## src/rtl/fetch_pkg.sv

```systemverilog
// Shared types for the instruction fetch stage: PC and instruction word types,
// the canonical NOP encoding, and the {pc, instr} entry held in the fetch buffer.
// No ports; imported by fetch and fetch_fifo.
package fetch_pkg;

  typedef logic [31:0] pc_t;
  typedef logic [31:0] word_t;

  // addi x0, x0, 0
  localparam word_t NOP = 32'h0000_0013;

  typedef struct packed {
    pc_t   pc;
    word_t instr;
  } fetch_entry_t;

endpackage

```

## src/rtl/fetch_fifo.sv

```systemverilog
// Purpose: synchronous FIFO of fetch_entry_t between imem responses and decode.
// Latency: a pushed entry is visible at head the cycle after the push.
// Backpressure: push on full is ignored unless a pop happens the same cycle; flush dominates push.
// Ports: clk, reset (sync, active-high), push/push_data, pop, flush, head, count, empty, full.
module fetch_fifo
  import fetch_pkg::*;
#(
  parameter int DEPTH = 2
) (
  input  logic                       clk,
  input  logic                       reset,
  input  logic                       push,
  input  fetch_entry_t               push_data,
  input  logic                       pop,
  input  logic                       flush,
  output fetch_entry_t               head,
  output logic [$clog2(DEPTH+1)-1:0] count,
  output logic                       empty,
  output logic                       full
);

  localparam int AW = (DEPTH > 1) ? $clog2(DEPTH) : 1;
  localparam int CW = $clog2(DEPTH + 1);

  fetch_entry_t  mem [DEPTH];
  logic [AW-1:0] rd_ptr;
  logic [AW-1:0] wr_ptr;
  logic          do_push;
  logic          do_pop;

  function automatic logic [AW-1:0] bump(input logic [AW-1:0] p);
    return (p == AW'(DEPTH - 1)) ? '0 : p + 1'b1;
  endfunction

  assign empty   = (count == '0);
  assign full    = (count == CW'(DEPTH));
  assign head    = mem[rd_ptr];
  assign do_pop  = pop && !empty;
  // A full FIFO can still take a push when the head leaves in the same cycle.
  assign do_push = push && (!full || do_pop);

  always_ff @(posedge clk) begin
    if (reset || flush) begin
      rd_ptr <= '0;
      wr_ptr <= '0;
      count  <= '0;
    end else begin
      if (do_push) wr_ptr <= bump(wr_ptr);
      if (do_pop)  rd_ptr <= bump(rd_ptr);
      count <= count + CW'(do_push) - CW'(do_pop);
    end
  end

  always_ff @(posedge clk) begin
    if (do_push && !flush) mem[wr_ptr] <= push_data;
  end

endmodule

```

## src/rtl/fetch.sv

```systemverilog
// Purpose: fetch stage; owns the PC, issues in-order imem requests, buffers responses for decode.
// Latency: ir/ir_pc/ir_valid are registered, one cycle after the imem response (FIFO bypass).
// Backpressure: stall holds outputs; requests stop once outstanding + buffered reaches FIFO_DEPTH.
// Ports: clk, reset (sync, active-high), stall, redirect/redirect_pc, imem_req/imem_addr/imem_ready,
//   imem_rvalid/imem_rdata, ir/ir_pc/ir_valid; fetch_misaligned only when FETCH_MISALIGN_EN is defined.
// FETCH_MISALIGN_EN: a misaligned redirect target pulses fetch_misaligned and halts fetching until
//   the next redirect or reset; when undefined the low two target bits are cleared instead.
module fetch
  import fetch_pkg::*;
#(
  parameter logic [31:0] RESET_PC   = 32'h0000_0000,
  parameter int          FIFO_DEPTH = 2
) (
  input  logic        clk,
  input  logic        reset,
  input  logic        stall,
  input  logic        redirect,
  input  logic [31:0] redirect_pc,
  output logic        imem_req,
  output logic [31:0] imem_addr,
  input  logic        imem_ready,
  input  logic        imem_rvalid,
  input  logic [31:0] imem_rdata,
  output logic [31:0] ir,
  output logic [31:0] ir_pc,
  output logic        ir_valid
`ifdef FETCH_MISALIGN_EN
  ,
  output logic        fetch_misaligned
`endif
);

  localparam int             CW  = $clog2(FIFO_DEPTH + 1);
  localparam logic [CW:0]    CAP = (CW + 1)'(FIFO_DEPTH);

  pc_t          pc;
  pc_t          resp_pc;      // PC of the next response that will be kept
  logic [CW-1:0] outstanding;
  logic [CW-1:0] discard;     // responses still owed from before the last redirect
  logic [CW-1:0] out_next;
  logic [CW-1:0] fifo_count;
  logic         fifo_empty;
  logic         fifo_full;
  fetch_entry_t fifo_head;
  fetch_entry_t rsp_entry;
  pc_t          target;
  logic         halt;
  logic         accept;
  logic         rsp;
  logic         keep;
  logic         drop;
  logic         bypass;
  logic         pop;
  logic         push;

`ifdef FETCH_MISALIGN_EN
  logic halted;
  assign target = redirect_pc;
  assign halt   = halted;

  always_ff @(posedge clk) begin
    if (reset) begin
      halted           <= 1'b0;
      fetch_misaligned <= 1'b0;
    end else begin
      fetch_misaligned <= redirect && (redirect_pc[1:0] != 2'b00);
      if (redirect) halted <= (redirect_pc[1:0] != 2'b00);
    end
  end
`else
  assign target = redirect_pc & ~32'h3;
  assign halt   = 1'b0;
`endif

  assign imem_req  = !reset && !redirect && !halt &&
                     (({1'b0, outstanding} + {1'b0, fifo_count}) < CAP);
  assign imem_addr = pc;
  assign accept    = imem_req && imem_ready;

  // Responses only count against real outstanding requests; anything else is stray.
  assign rsp      = imem_rvalid && (outstanding != '0);
  assign keep     = rsp && (discard == '0);
  assign drop     = rsp && (discard != '0);
  assign out_next = outstanding + CW'(accept) - CW'(rsp);

  // A kept response arriving while the buffer is empty goes straight to the output register.
  assign bypass    = !redirect && !stall && fifo_empty && keep;
  assign pop       = !redirect && !stall && !fifo_empty;
  assign push      = keep && !bypass && (!fifo_full || pop);
  assign rsp_entry = '{pc: resp_pc, instr: imem_rdata};

  fetch_fifo #(.DEPTH(FIFO_DEPTH)) u_fifo (
    .clk       (clk),
    .reset     (reset),
    .push      (push),
    .push_data (rsp_entry),
    .pop       (pop),
    .flush     (redirect),
    .head      (fifo_head),
    .count     (fifo_count),
    .empty     (fifo_empty),
    .full      (fifo_full)
  );

  always_ff @(posedge clk) begin
    if (reset) begin
      pc          <= RESET_PC;
      resp_pc     <= RESET_PC;
      outstanding <= '0;
      discard     <= '0;
      ir          <= NOP;
      ir_pc       <= '0;
      ir_valid    <= 1'b0;
    end else begin
      outstanding <= out_next;
      if (redirect) begin
        // Everything still in flight after this edge belongs to the old path.
        pc       <= target;
        resp_pc  <= target;
        discard  <= out_next;
        ir       <= NOP;
        ir_valid <= 1'b0;
      end else begin
        if (accept) pc <= pc + 32'd4;
        if (keep)   resp_pc <= resp_pc + 32'd4;
        if (drop)   discard <= discard - 1'b1;
        if (!stall) begin
          if (pop) begin
            ir       <= fifo_head.instr;
            ir_pc    <= fifo_head.pc;
            ir_valid <= 1'b1;
          end else if (bypass) begin
            ir       <= imem_rdata;
            ir_pc    <= resp_pc;
            ir_valid <= 1'b1;
          end else begin
            ir       <= NOP;
            ir_valid <= 1'b0;
          end
        end
      end
    end
  end

endmodule

```

## config.mk

```make
export PLATFORM = ihp-sg13g2
export DESIGN_NAME = fetch
export DESIGN_NICKNAME = d
export VERILOG_FILES = /design/src/rtl/fetch_pkg.sv /design/src/rtl/fetch_fifo.sv /design/src/rtl/fetch.sv
export SDC_FILE = /design/constraint.sdc
export NUM_CORES = 1
export LEC_CHECK = 0
export ABC_AREA = 1
export BUFFER_PORTS_ARGS = -buffer_cell sg13g2_buf_2
export CAP_MARGIN = 15
export CORE_MARGIN = 20
export CORE_UTILIZATION = 47
export CTS_CLUSTER_DIAMETER = 30
export DETAILED_ROUTE_END_ITERATION = 16
export PLACE_DENSITY = 0.7
export SLEW_MARGIN = 30
export SYNTH_ARGS = -nofsm -noshare
export SYNTH_HDL_FRONTEND = slang
export SYNTH_HIERARCHICAL = 1
export SYNTH_SLANG_ARGS = --single-unit
export TNS_END_PERCENT = 50
```

## constraint.sdc

```tcl
create_clock -name clk -period 6.6 [get_ports clk]
set_input_delay 0.66 -clock clk [delete_from_list [all_inputs] [get_ports clk]]
set_output_delay 0.66 -clock clk [all_outputs]
set_load 0.005 [all_outputs]
```

Word level (Yosys, flattened, before mapping)
Memory sizes are Yosys's and may differ from the RTL's. A register that Yosys moved wholly into a read port is not among the register bits.
Index checks and enable logic that the tools add are counted.
- bits in latches: 0
- flip-flop bits (word level): 137
- ROM bits: 0
- input bits: 70
- output and inout port bits: 98
- word-level logic and storage cells: 79
- bits in writable memories: 128
- memories kept: 1
- memories (memory ; depth ; width ; rd ports ; clocked after memory_dff ; wr ports ; RTL line ; RTL):
    u_fifo.mem ; 2 ; 64 ; 1 ; 1 ; 1 ; fetch_fifo.sv:25 ; fetch_entry_t mem [DEPTH];
- equal/unequal tests: 1
- $lt $le $gt $ge: 1
- multiply operators: 0
- div/mod/pow operators: 0
- bitwise operators: 2
- multiplexer cells: 18
- $add $sub $neg: 10
- shift-type cells: 0
- reduce and logical (&&, ||, !) cells: 34
- operator list (cell ; count):
    two-way mux 32 bit ; 8
    adder 32 x 3 -> 32 bit, second input constant ; 2
    logical AND 1 bit ; 15
    nonzero test 2 bit ; 6
    two-way mux 1 bit ; 8
    logical NOT 1 bit ; 6
    adder 2 x 1 -> 2 bit ; 2
    logical NOT 2 bit ; 2
    two-way mux 2 bit ; 2
    subtractor 2 x 1 -> 2 bit ; 2
    adder 2 x 2 -> 3 bit ; 1
    logical OR 1 bit ; 3
    less-than comparator 3 x 2 -> 1 bit, second input constant ; 1
    AND reduction 3 bit ; 1
    adder 1 bit, second input constant ; 2
    == test 2 bit, second input constant ; 1
    inverter 1 bit ; 2
    OR reduction 2 bit ; 1
    subtractor 2 x 1 -> 2 bit, second input constant ; 1

Depth between registers and ports, before layout
Gate-level depths: netlist of the first run.
- depth in word-level cells: 11
- depth in mapped cells: 17
- depth with buffers taken out: 17

Cells and area by module
The synthesis of the first run kept the hierarchy.
- modules (own cells, without submodules) (module ; area each (um^2) ; cells an instance ; sequential area each (um^2) ; instances):
    fetch ; 12237.1 ; 808 ; 6319.6 ; 1
    fetch_fifo ; 12080.3 ; 592 ; 6515.5 ; 1

Worst setup path after synthesis of the first run
No wires, ideal clock.
- path kind: reg-to-reg
- start point: register resp_pc[4]
- end point: register resp_pc[30]
- required time: 6.475 ns
- buffers on the path: 0
- path slack: 4.261 ns
- arrival: 2.215 ns
- stages on the path, launching flop included: 17
- period minus slack after synthesis: 2.339 ns
- library setup time: 0.125 ns
- cell sequence: dfrbpq_1 -> nand3_1 -> nor2b_2 -> nand4_1 -> nor3_2 -> nand4_1 -> nor3_2 -> nand4_1 -> nor3_2 -> nand3_1 -> nor3_2 -> nand3_1 -> nor3_2 -> inv_1 -> nand2b_2 -> nand3_1 -> a21oi_2
- longest elaborated chain between the ends: 3
- ends and longest elaborated chain (what ; RTL line ; RTL):
    from (decl) ; fetch.sv:37 ; pc_t resp_pc;
    from (signal assigned) ; fetch.sv:119 ; resp_pc <= target;
    from (signal assigned) ; fetch.sv:125 ; if (keep) resp_pc <= resp_pc + 32'd4;
    adder 32 x 3 -> 32 bit ; fetch.sv:125 ;
    two-way mux 32 bit ; fetch.sv:125 ;
    two-way mux 32 bit ; fetch.sv:116 ; if (redirect) begin
Every way passes these cells. The select of a mux whose other input is x is not followed.
A chain may end at the register's enable or synchronous reset.

Worst setup path in the final report of the first run
Same ends and word-level chain as after synthesis.

==> impl_results.md, run 1 <==
- DP Wirelength: approximately 35 mm
- Setup_tns: 0 ps
- Post-synthesis mux area share: under 10%
- Min-delay src: u_fifo/mem[1][35]
- Residual DRC count: 0
- Die Wd: ~270 µm
- Critical path data required time: 6860 ps
- Initial Util: between 40 and 50%
- Pwr dens: 183 mW/mm²
- Hold buffer count at cts: 0
- Final Max Slew Viols: 0
- Vias in the first global route: 11200
- Post-CTS Setup Bufs: 0
- Final Cycle Share: between 40% and 50%
- PortBufs: ~160
- Startpoint type of the worst setup path: flop
- Layout cell share with drive strength beyond 1: 21.6%
- Clock sinks: around 260
- Syn_area_per_cell: roughly 17 µm²
- Final Core Density: between 60% and 70%
- First-pass DRT Iterations: 5
- DRT antenna net count: 0
- CP max FO: 5
- Leakage power: about 1400 nW
- Number of max-cap violations: 0
- Via/cell ratio: approximately 5.4
- Post-synth cell types: 38
- Crit path max-delay family: simple AND/OR/NAND/NOR gates
- Post-cts resize count: 0
- Max Clock Skew: between 7 and 8 ps
- Compound-Gate Fraction of Synth Area: roughly 17%
- Slowest CP cell: nand4_1
- Number of buffers created by CTS: 97
- H-tree depth: 4
- First-pass GRT wire length: 72.2 mm
- Worst vdd ir: 3.10 mV
- Core area: slightly above 0.05 mm²
- CTS tree: built
- Largest net degree at the start of global routing: 17
- Worst r2r src: resp_pc[4]
- NumNets Final: 2022
- FP Rows: 59
- Gr usage total: 8.37%
- Crit path DAT: between 3000 and 4000 ps
- Area growth, synth to finish: 30.8%
- # IOs: around 170
- Slew headroom: 75.5%
- # setup viols final: 0
- Reg2Reg Setup Slack: approximately 3700 ps
- Post-synthesis cell area: between 0.02 and 0.025 mm²
- Hold Crit Class: reg2reg
- R2R Path End: resp_pc[30]
- Mapped Cells: 1400
- Antenna violations before repair: 0
- Die height: about 270 µm
- Status: finished with violations
- Fmax: around 340 MHz
- Crit-path max cell delay: 290 ps
- Max-fanout violation count: 1
- Well Taps: 0
- WS Path Type: reg2reg
- Post-synthesis simple-gate area fraction: 15.0%
- ANT cells: 0
- DR WL/cell: ~23 µm
- Hold EP: u_fifo/mem[1][35]
- Tightest Pin Transition: between 600 and 700 ps
- Main combinational cell family by area after synthesis: compound AO/OA/AOI/OAI gates
- Die ar.: 0.0715 mm²
- Syn. warnings: 4
- CP Cell Sequence: nand3_1 > nor2b_2 > nand4_1 > nor3_2 > nand4_1 > nor3_2 > nand4_1 > nor3_2 > nand3_1 > nor3_2 > nand3_1 > nor3_2 > inv_1 > nand2b_2 > nand3_1 > a21oi_2
- Setup repair after global routing missed its margin: false
- FF+latch area: approximately 0.013 mm²
- Area of the multi-input gates: 0.00898 mm²
- Clock Latency Late Sink: between 300 and 400 ps
- Routed vias: about 11000
- Post-synthesis xor/xnor area fraction: less than 1%
- GP Congestion: between 0.5 and 0.6
- Final hold violations: 0
- Gr ovfl total: 0
- Most used cell, CP: nor3_2
- Hold path depth: 2
- Clk root buf: buf_8
- R2R cell count: 16
- Fillcell total: 2517
- Critical Path Source: resp_pc[4]
- Clk slew on worst S/H paths: 20 ps
- Failing checks: max-fanout violations
- Final WL: between 40 and 50 mm
- Worst-case clock buffer depth: 3
- Final Critical Period: around 3000 ps
- Register bit total from synthesis: roughly 260
- DR iter-0 viols: about 460
- Buf+Inv Stages, Crit Path: 1
- Register area share after synthesis: between 50 and 60%
- CP endpoint kind: flop
[worst max path at each step]
stage | to | slack (ps) | cells past startpoint
global route | resp_pc[30] | 3430 | 16
finish | resp_pc[30] | 3680 | 16
global placement | u_fifo/mem[1][23] | 3580 | 15
detailed placement | u_fifo/mem[1][23] | 3530 | 15
CTS | resp_pc[30] | 3720 | 16
floorplan | resp_pc[30] | 4260 | 16
[power breakdown]
| part | internal [mW] | total [mW] | switching, mW |
|---|---|---|---|
| Clock | 2.26 | 3.02 | 0.764 |
| Combinational | 0.166 | 0.332 | 0.167 |
| Sequential | 2.40 | 2.48 | 0.0807 |
[metal layers]
metal | wire length (µm) | up-vias | GRT usage, % | share of wire (%)
Metal3 | 20800 | 153 | 13.6 | 45
Metal1 | - | 5852 | - | -
Metal4 | 782 | 2 | 0.0300 | 1.7
Metal2 | 24700 | 4852 | 20.5 | 53
Metal5 | 1 | - | 0 | 0.0022
[registers in the layout, indices dropped and copies added (netlist names), named ones only]
name,flops
u_fifo/mem,128
outstanding,2
u_fifo/rd_ptr,1
u_fifo/count,2
imem_addr,30
ir_pc,32
discard,2
u_fifo/wr_ptr,1
resp_pc,30
ir,32
ir_valid,1
[cell usage after synthesis]
library cell / count / area, µm²
a221oi_1: 6 / 87.1
nand2_2: 114 / 1240
nor2b_1: 11 / 99.8
mux2_1: 64 / 1160
nand2b_1: 19 / 172
buf_16: 22 / 998
or2_1: 1 / 9.07
tielo: 1 / 7.26
nor3_1: 7 / 63.5
inv_2: 3 / 21.8
a22oi_1: 76 / 824
o21ai_1: 175 / 1590
inv_4: 3 / 32.7
xor2_1: 1 / 14.5
a21oi_2: 2 / 29.0
and3_1: 1 / 12.7
nor2_2: 3 / 32.7
dlygate4sd2_1: 1 / 14.5
nor2b_2: 1 / 12.7
buf_1: 49 / 356
nand4_1: 7 / 76.2
nor2_1: 40 / 290
nor3_2: 7 / 114
buf_4: 4 / 58.1
nand3_1: 52 / 472
and2_1: 5 / 45.4
inv_1: 138 / 751
xnor2_1: 7 / 102
buf_8: 8 / 189
nand2_1: 129 / 936
nand2b_2: 1 / 14.5
dfrbpq_1: 262 / 12800
a21o_1: 3 / 38.1
buf_2: 7 / 63.5
tiehi: 2 / 14.5
a21oi_1: 163 / 1480
nand3b_1: 4 / 50.8
or2_2: 1 / 10.9
[tightest hold or removal path, delay by kind of cell (launching register included)]
family	cells	cell delay, ps
AOI/OAI and AO/OA	1	40
DFF	1	180
and+or+nand+nor	1	40
[cells by family (layout without fill, tap and decap cells)]
| family | count (synthesis) | in the layout |
|---|---|---|
| AOI/OAI and AO/OA | 425 | 425 |
| and+or+nand+nor | 403 | 403 |
| DFF | 262 | 262 |
| buffers and inverters | 235 | 575 |
| muxes | 64 | 64 |
| xor gates and xnor gates | 8 | 8 |
| other | 3 | 266 |
[cell type report]
class / instances / share of cell area [%]
timing repair buffer: 281 / 7.34
clock buffer: 107 / 14.5
tie: 266 / 6.07
multi-input combinational: 900 / 28.2
sequential: 262 / 40.4
inverter: 144 / 2.53
clock inverter: 43 / 0.964
[cells in the final DEF (no fill, tap or decap), drive strengths merged]
cell type / n
buf: 388
dfrbpq: 262
tiehi: 262
nand2: 243
inv: 187
o21ai: 175
a21oi: 165
a22oi: 76
mux2: 64
nand3: 52
nor2: 43
nand2b: 20
nor3: 14
nor2b: 12
nand4: 7
xnor2: 7
a221oi: 6
and2: 5
nand3b: 4
tielo: 4
a21o: 3
or2: 2
xor2: 1
and3: 1
[per-stage QoR]
step / setup slack, ps / power [mW] / cell area (µm²) / cells / hold slack [ps]
after CTS: 3720 / 5.85 / 31800 / 2003 / 287
after floorplan: 4260 / 2.73 / 26200 / 1663 / 263
after global placement: 3580 / 2.80 / 26900 / 1853 / 267
after detailed placement: 3530 / 2.81 / 26900 / 1853 / 278
final: 3680 / 5.83 / 31800 / 2003 / 284
after global routing: 3430 / 5.99 / 31800 / 2003 / 297
Note: power is estimated with default switching activity, not from simulation.
==> run 2, diff against run 1 <==
clock period = 2.8 ns   (was 6.6 ns; I/O delays follow)
==> run 2 against run 1 <==
Effect of this change:
- the run still ends with max-fanout violations unresolved
- non-clock buffer count is 30 higher
- flip-flop and latch count did not move
- sequential power rose by 140%
- cell count is 2.8% higher
- combinational power grew 130%
- critical path type unchanged
- largest power group unchanged
- largest cell class unchanged
- power rose to 2.5 times the previous value
- wire length rose by 3.1%
==> impl_results.md, run 2 (synthesis gave the netlist of run 1 again) <==
- Final WL: between 40 and 50 mm
- ANT cells: 0
- Flip-flop count of the largest register after layout: 128
- Max Clock Skew: about 12 ps
- DP Wirelength: about 35 mm
- Clock Latency Late Sink: slightly above 400 ps
- Top Registers: u_fifo/mem x128, ir x32, ir_pc x32
- Via/cell ratio: ~5.4
- Final Cycle Share: 91.3%
- # IOs: approximately 170
- Metal3 wire length: 21.1 mm
- CP endpoint kind: flop
- Wl on Metal2: about 25 mm
- FP Rows: slightly below 60
- NumNets Final: 2059
- Well Taps: 0
- Worst vdd ir: 11.4 mV
- Final hold violations: 0
- DRT antenna net count: 0
- Busiest grt layer: Metal2
- Placement Setup Slack: ~120 ps
- Pwr dens: between 400 and 500 mW/mm²
- Die height: ~270 µm
- Area growth, synth to finish: 34.8%
- Critical Path Source: resp_pc[2]
- Largest net degree at the start of global routing: 17
- Core area: 0.0506 mm²
- Hold buffer count at cts: 0
- CTS tree: built
- Number of max-cap violations: 0
- Leakage power: between 1000 and 1500 nW
- Startpoint type of the worst setup path: flop
- Tightest Pin Transition: approximately 400 ps
- Max-fanout violation count: 1
- Clock sinks: about 260
- Critical path data required time: between 3000 and 4000 ps
- WHS: 77.0 ps
- First-pass DRT Iterations: 5
- Vias in the first global route: 11500
- Gr ovfl total: 0
- Crit path DAT: around 2800 ps
- Gr usage total: under 10%
- GP Congestion: 0.561
- Metal4 global-route usage: less than 1%
- Crit-path max cell delay: 230 ps
- Most used cell, CP: nor3_2
- Area after DPL: ~0.027 mm²
- Post-route setup slack: about 240 ps
- DR iter-0 viols: approximately 480
- Status: finished with violations
- Largest Register: u_fifo/mem
- Clk root buf: buf_8
- Post-route cell area: 0.0328 mm²
- WS Path Type: reg2reg
- Initial Util: 48.0%
- Slowest CP cell: dfrbpq_1
- CP max FO: 6
- Routed vias: between 10000 and 15000
- Final Max Slew Viols: 0
- Number of buffers created by CTS: 104
- Slew headroom: 84.0%
- Worst-case clock buffer depth: 3
- Metal4 WL: around 1.2 mm
- Die Wd: between 200 and 300 µm
- Layout cell share with drive strength beyond 1: ~22%
- GR Layer Usage Metal3: approximately 14%
- GR Metal2 Demand/Resource: 21.5%
- Fmax: 391 MHz
- Total power draw: approximately 15 mW
- Clk slew on worst S/H paths: approximately 20 ps
- DR WL/cell: 23.2 µm
- Leading cell types in the layout, fill and taps excluded: dfrbpq_1 (262), tiehi (262), o21ai_1 (175)
- Die ar.: about 0.07 mm²
- PortBufs: around 160
- Failing checks: max-fanout violations
- Worst r2r src: resp_pc[2]
- Hold Crit Class: in2reg
- H-tree depth: 4
- CP Cell Sequence: nand3_1 > nor2b_2 > nand4_1 > buf_4 > nor3_2 > nand4_1 > nor3_2 > nand4_1 > nor3_2 > nand3_1 > nor3_2 > nand3_1 > buf_4 > nor3_2 > nand2_2 > nand2_1 > nand3_1 > a21oi_1
- Min-delay src: imem_rdata[18]
- # setup viols final: 0
- Final Critical Period: around 2600 ps
- First-pass GRT wire length: between 70 and 80 mm
- Antenna violations before repair: 0
- Residual DRC count: 0
[run 2: cell count changes in the layout (fill, tap and decap cells not counted)]
| cell | previous run | this run |
|---|---|---|
| buf_4 | 0 | 7 |
| nor3_2 | 7 | 8 |
| buf_1 | 118 | 135 |
| inv_2 | 25 | 28 |
| inv_4 | 9 | 6 |
| inv_1 | 153 | 167 |
| buf_16 | 96 | 112 |
| nor3_1 | 7 | 6 |
| buf_2 | 163 | 169 |
| buf_8 | 11 | 7 |
[run 2: routing by layer]
layer | up-vias | part of all wire (%)
Metal5 | - | 0
Metal4 | 0 | 2.5
Metal3 | 200 | 44
Metal2 | 4899 | 53
Metal1 | 5934 | -
[run 2: through the flow]
step	instances	setup TNS [ps]	utilization, %
6_report	2059	0	64.8
3_5_place_dp	1874	0	53.5
4_1_cts	2050	0	64.6
3_3_place_gp	1874	0	53.5
2_1_floorplan	1663	0	-
5_1_grt	2059	-26.3	64.8
[run 2: what timing repair did]
action	in CTS	in global routing
resized for setup	0	1
setup buffers	0	9
endpoints found under the setup margin	0	8
[run 2: final cells by class]
class	count	area, µm²
clock inverter	57	372
fill	2452	17800
sequential	262	12800
timing repair buffer	311	2610
inverter	144	806
tie	266	1930
multi-input combinational	900	8990
clock buffer	119	5250
[run 2: path summary, 6_finish.rpt]
| kind | end | slack [ps] | cells after the start |
|---|---|---|---|
| setup / recovery | resp_pc[31] | 240 | 18 |
| hold reg to reg | u_fifo/mem[1][53] | 290 | 2 |
| setup reg to reg | resp_pc[31] | 240 | 18 |
| hold / removal | u_fifo/mem[1][18] | 80 | 3 |
[run 2: power by group]
part | switching (mW) | internal (mW)
clock network | 1.95 | 6.04
registers | 0.194 | 5.65
logic | 0.388 | 0.392
[run 2: worst max-delay path, delay by kind of cell, from the launching register on]
family          cells  cell delay (ps)
compound gates      1               70
flops               1              230
buf+inv             2              220
simple gates       15             1910
==> run 3, diff against run 2 <==
PLACE_DENSITY = 0.77   (was 0.7)
SYNTH_HIERARCHICAL = not set   (was 1)
==> run 3 against run 2 <==
Effect of this change:
- the flow still finishes with violations (max-fanout violations)
- clock power shrank 12%
- clock skew is 2.5 ps lower
- combinational power fell by 10%
- sequential power shrank 3%
- power fell by 8.3%
- non-clock buffer count shrank 3
- sequential share of layout area up 1.5 points
==> impl_results.md, run 3 <==
- Status: finished with violations
- Via/cell ratio: approximately 5.6
- Register area share after synthesis: 56.2%
- Syn. warnings: 1
- GP Congestion: approximately 0.54
- DP Wirelength: 36.0 mm
- Hold EP: u_fifo.mem[1][18]
- Area growth, synth to finish: 38.1%
- Register bit total from synthesis: around 260
- Flip-flop count of the largest register after layout: 124
- Hold Crit Class: in2reg
- Core area: around 0.046 mm²
- Placement Setup Slack: approximately 190 ps
- Largest cells by area after synthesis: dfrbpq_1 (56%), nand2_1 (9.5%), a21oi_1 (8.6%)
- Area leader, netlist: dfrbpq_1
- Post-route setup slack: between 150 and 200 ps
- NumNets Final: roughly 2000
- Final WL: about 49 mm
- Mapped Cells: 1408
- Post-synth top cells: nand2_1 (293), dfrbpq_1 (256), a21oi_1 (211), o21ai_1 (189), inv_1 (125)
- Top-count cell post-synth: nand2_1
- Ys flop type: dfrbpq_1
- Reg2Reg Setup Slack: ~180 ps
- First-pass GRT wire length: about 76 mm
- Critical path data required time: around 3000 ps
- First-pass DRT Iterations: 5
- Pwr dens: between 400 and 500 mW/mm²
- Largest Register: u_fifo.mem
- Largest net degree at the start of global routing: 17
- R2R Path End: resp_pc[29]
- R2R cell count: 17
- Worst-case clock buffer depth: 3
- Worst vdd ir: between 9 and 10 mV
- Slew headroom: 84.2%
- Gr usage total: about a tenth
- Leakage power: roughly 1200 nW
- CTS tree: built
- Clock sinks: 256
- H-tree depth: 4
- Final Critical Period: 2620 ps
- DRT antenna net count: 0
- Commonest non-fill, non-tap cell in the layout: nand2_1
- Number of buffers created by CTS: slightly below 90
- Top Registers: u_fifo.mem x124, ir x32
- Final hold violations: 0
- ANT cells: 0
- Worst r2r src: resp_pc[2]
- Layout cell share with drive strength beyond 1: between 10% and 20%
- DR WL/cell: 24.0 µm
- Tightest Pin Transition: 395 ps
- WS Path Type: reg2reg
- Crit path DAT: 2890 ps
- PortBufs: 161
- Die ar.: about 0.067 mm²
- Vias in the first global route: between 10000 and 15000
- Max Clock Skew: approximately 9.3 ps
- Die height: about 260 µm
- Post-synth cell types: 27
- Well Taps: 0
- CP endpoint kind: flop
- Gr ovfl total: 0
- Routed vias: between 10000 and 15000
- # IOs: around 170
- Clk slew on worst S/H paths: around 20 ps
- Synth top area share: between 50% and 60%
- Antenna violations before repair: 0
- Min-delay src: imem_rdata[18]
- Startpoint type of the worst setup path: flop
- Hold path depth: 3
- FP Rows: 56
- Clk root buf: buf_8
- CP max FO: 6
- WHS: 96.7 ps
- Fmax: between 300 and 400 MHz
- Number of max-cap violations: 0
- DR iter-0 viols: between 600 and 700
- Initial Util: between 40% and 50%
- Leading cell types in the layout, fill and taps excluded: nand2_1 (293), tiehi (256), dfrbpq_1 (254)
- Die Wd: 258 µm
- Hold buffer count at cts: 0
- Failing checks: max-fanout violations
- Clock Latency Late Sink: 390 ps
- Syn_area_per_cell: approximately 16 µm²
- Post-synthesis cell area: approximately 0.022 mm²
- Final Cycle Share: a little over nine tenths
- Final Max Slew Viols: 0
- Max-fanout violation count: 1
- Residual DRC count: 0
- # setup viols final: 0
[run 3: changes by cell type after synthesis, moves of 7 or more]
cell     delta
nand2_1   +164
nand2_2   -110
buf_16     -22
buf_1      +46
buf_8       -7
a21oi_1    +48
o21ai_1    +14
a22oi_1    -15
inv_1      -13
nor2b_1     -9
mux2_1     -36
[run 3: kinds of logic after synthesis]
group           Yosys count  share of synthesized area (%)
compound gates          468                           19.7
simple gates            423                           15.0
flops                   256                           56.2
buf+inv                 224                           6.39
mux                      28                           2.27
xor+xnor                  7                          0.455
other cells               2                         0.0650
[run 3: worst max path at each step]
stage                          endpoint          from  slack [ps]
after floorplan           imem_addr[31]  imem_addr[2]         530
after global placement      resp_pc[31]    resp_pc[2]         270
after detailed placement    resp_pc[31]    resp_pc[2]         190
after CTS                   resp_pc[30]    resp_pc[2]         140
after global routing        resp_pc[29]    resp_pc[2]         -90
final                       resp_pc[29]    resp_pc[2]         180
[run 3: report_power, final]
group | internal, mW | total (mW) | switching [mW]
clock network | 5.29 | 7.05 | 1.76
registers | 5.51 | 5.66 | 0.150
logic | 0.299 | 0.701 | 0.402
total | 11.1 | 13.4 | 2.31
[run 3: routing by layer]
layer   vias up  wire [µm]  part of all wire (%)  GRT usage, %
Metal2     5085      25300                    52          23.8
Metal4        4       1980                   4.1         0.498
Metal1     5878          -                     -             -
Metal5        -         32                 0.066             0
Metal3      330      21300                    44          14.9
[run 3: layout make-up]
class / count / area [µm²]
Tie cell: 260 / 1890
Timing Repair Buffer: 308 / 2540
Clock buffer: 107 / 4610
Fill cell: 2134 / 15200
Multi-Input combinational cell: 926 / 8360
Clock inverter: 36 / 225
Sequential cell: 256 / 12500
Inverter: 125 / 680
[run 3: worst max-delay path, stage by stage, from the launching register on]
cell	delay [ps]
dfrbpq_2	210
nand2_2	90
nor3_2	140
nand4_1	240
nor3_2	160
nand4_1	190
nor3_2	130
nand4_1	210
nor3_2	160
nand3_1	150
nor3_2	140
nand3_1	190
buf_1	120
nor2_1	90
nand2_1	90
nand2_1	50
nand3_1	70
a21oi_1	80
[run 3: metrics by stage]
stage	utilization (%)	power (mW)	TNS, ps	instances	instance area [µm²]
after floorplan	-	6.12	0	1666	24200
after global placement	56.4	6.32	0	1869	26000
after detailed placement	56.4	6.35	0	1869	26000
after CTS	66.9	13.4	0	2012	30800
after global routing	67.0	13.7	-267	2018	30800
final	67.0	13.4	0	2018	30800
[run 3: repair_timing]
action | CTS | global route
setup buffers | 0 | 6
gates resized for setup | 0 | 3
endpoints found under the setup margin | 0 | 4
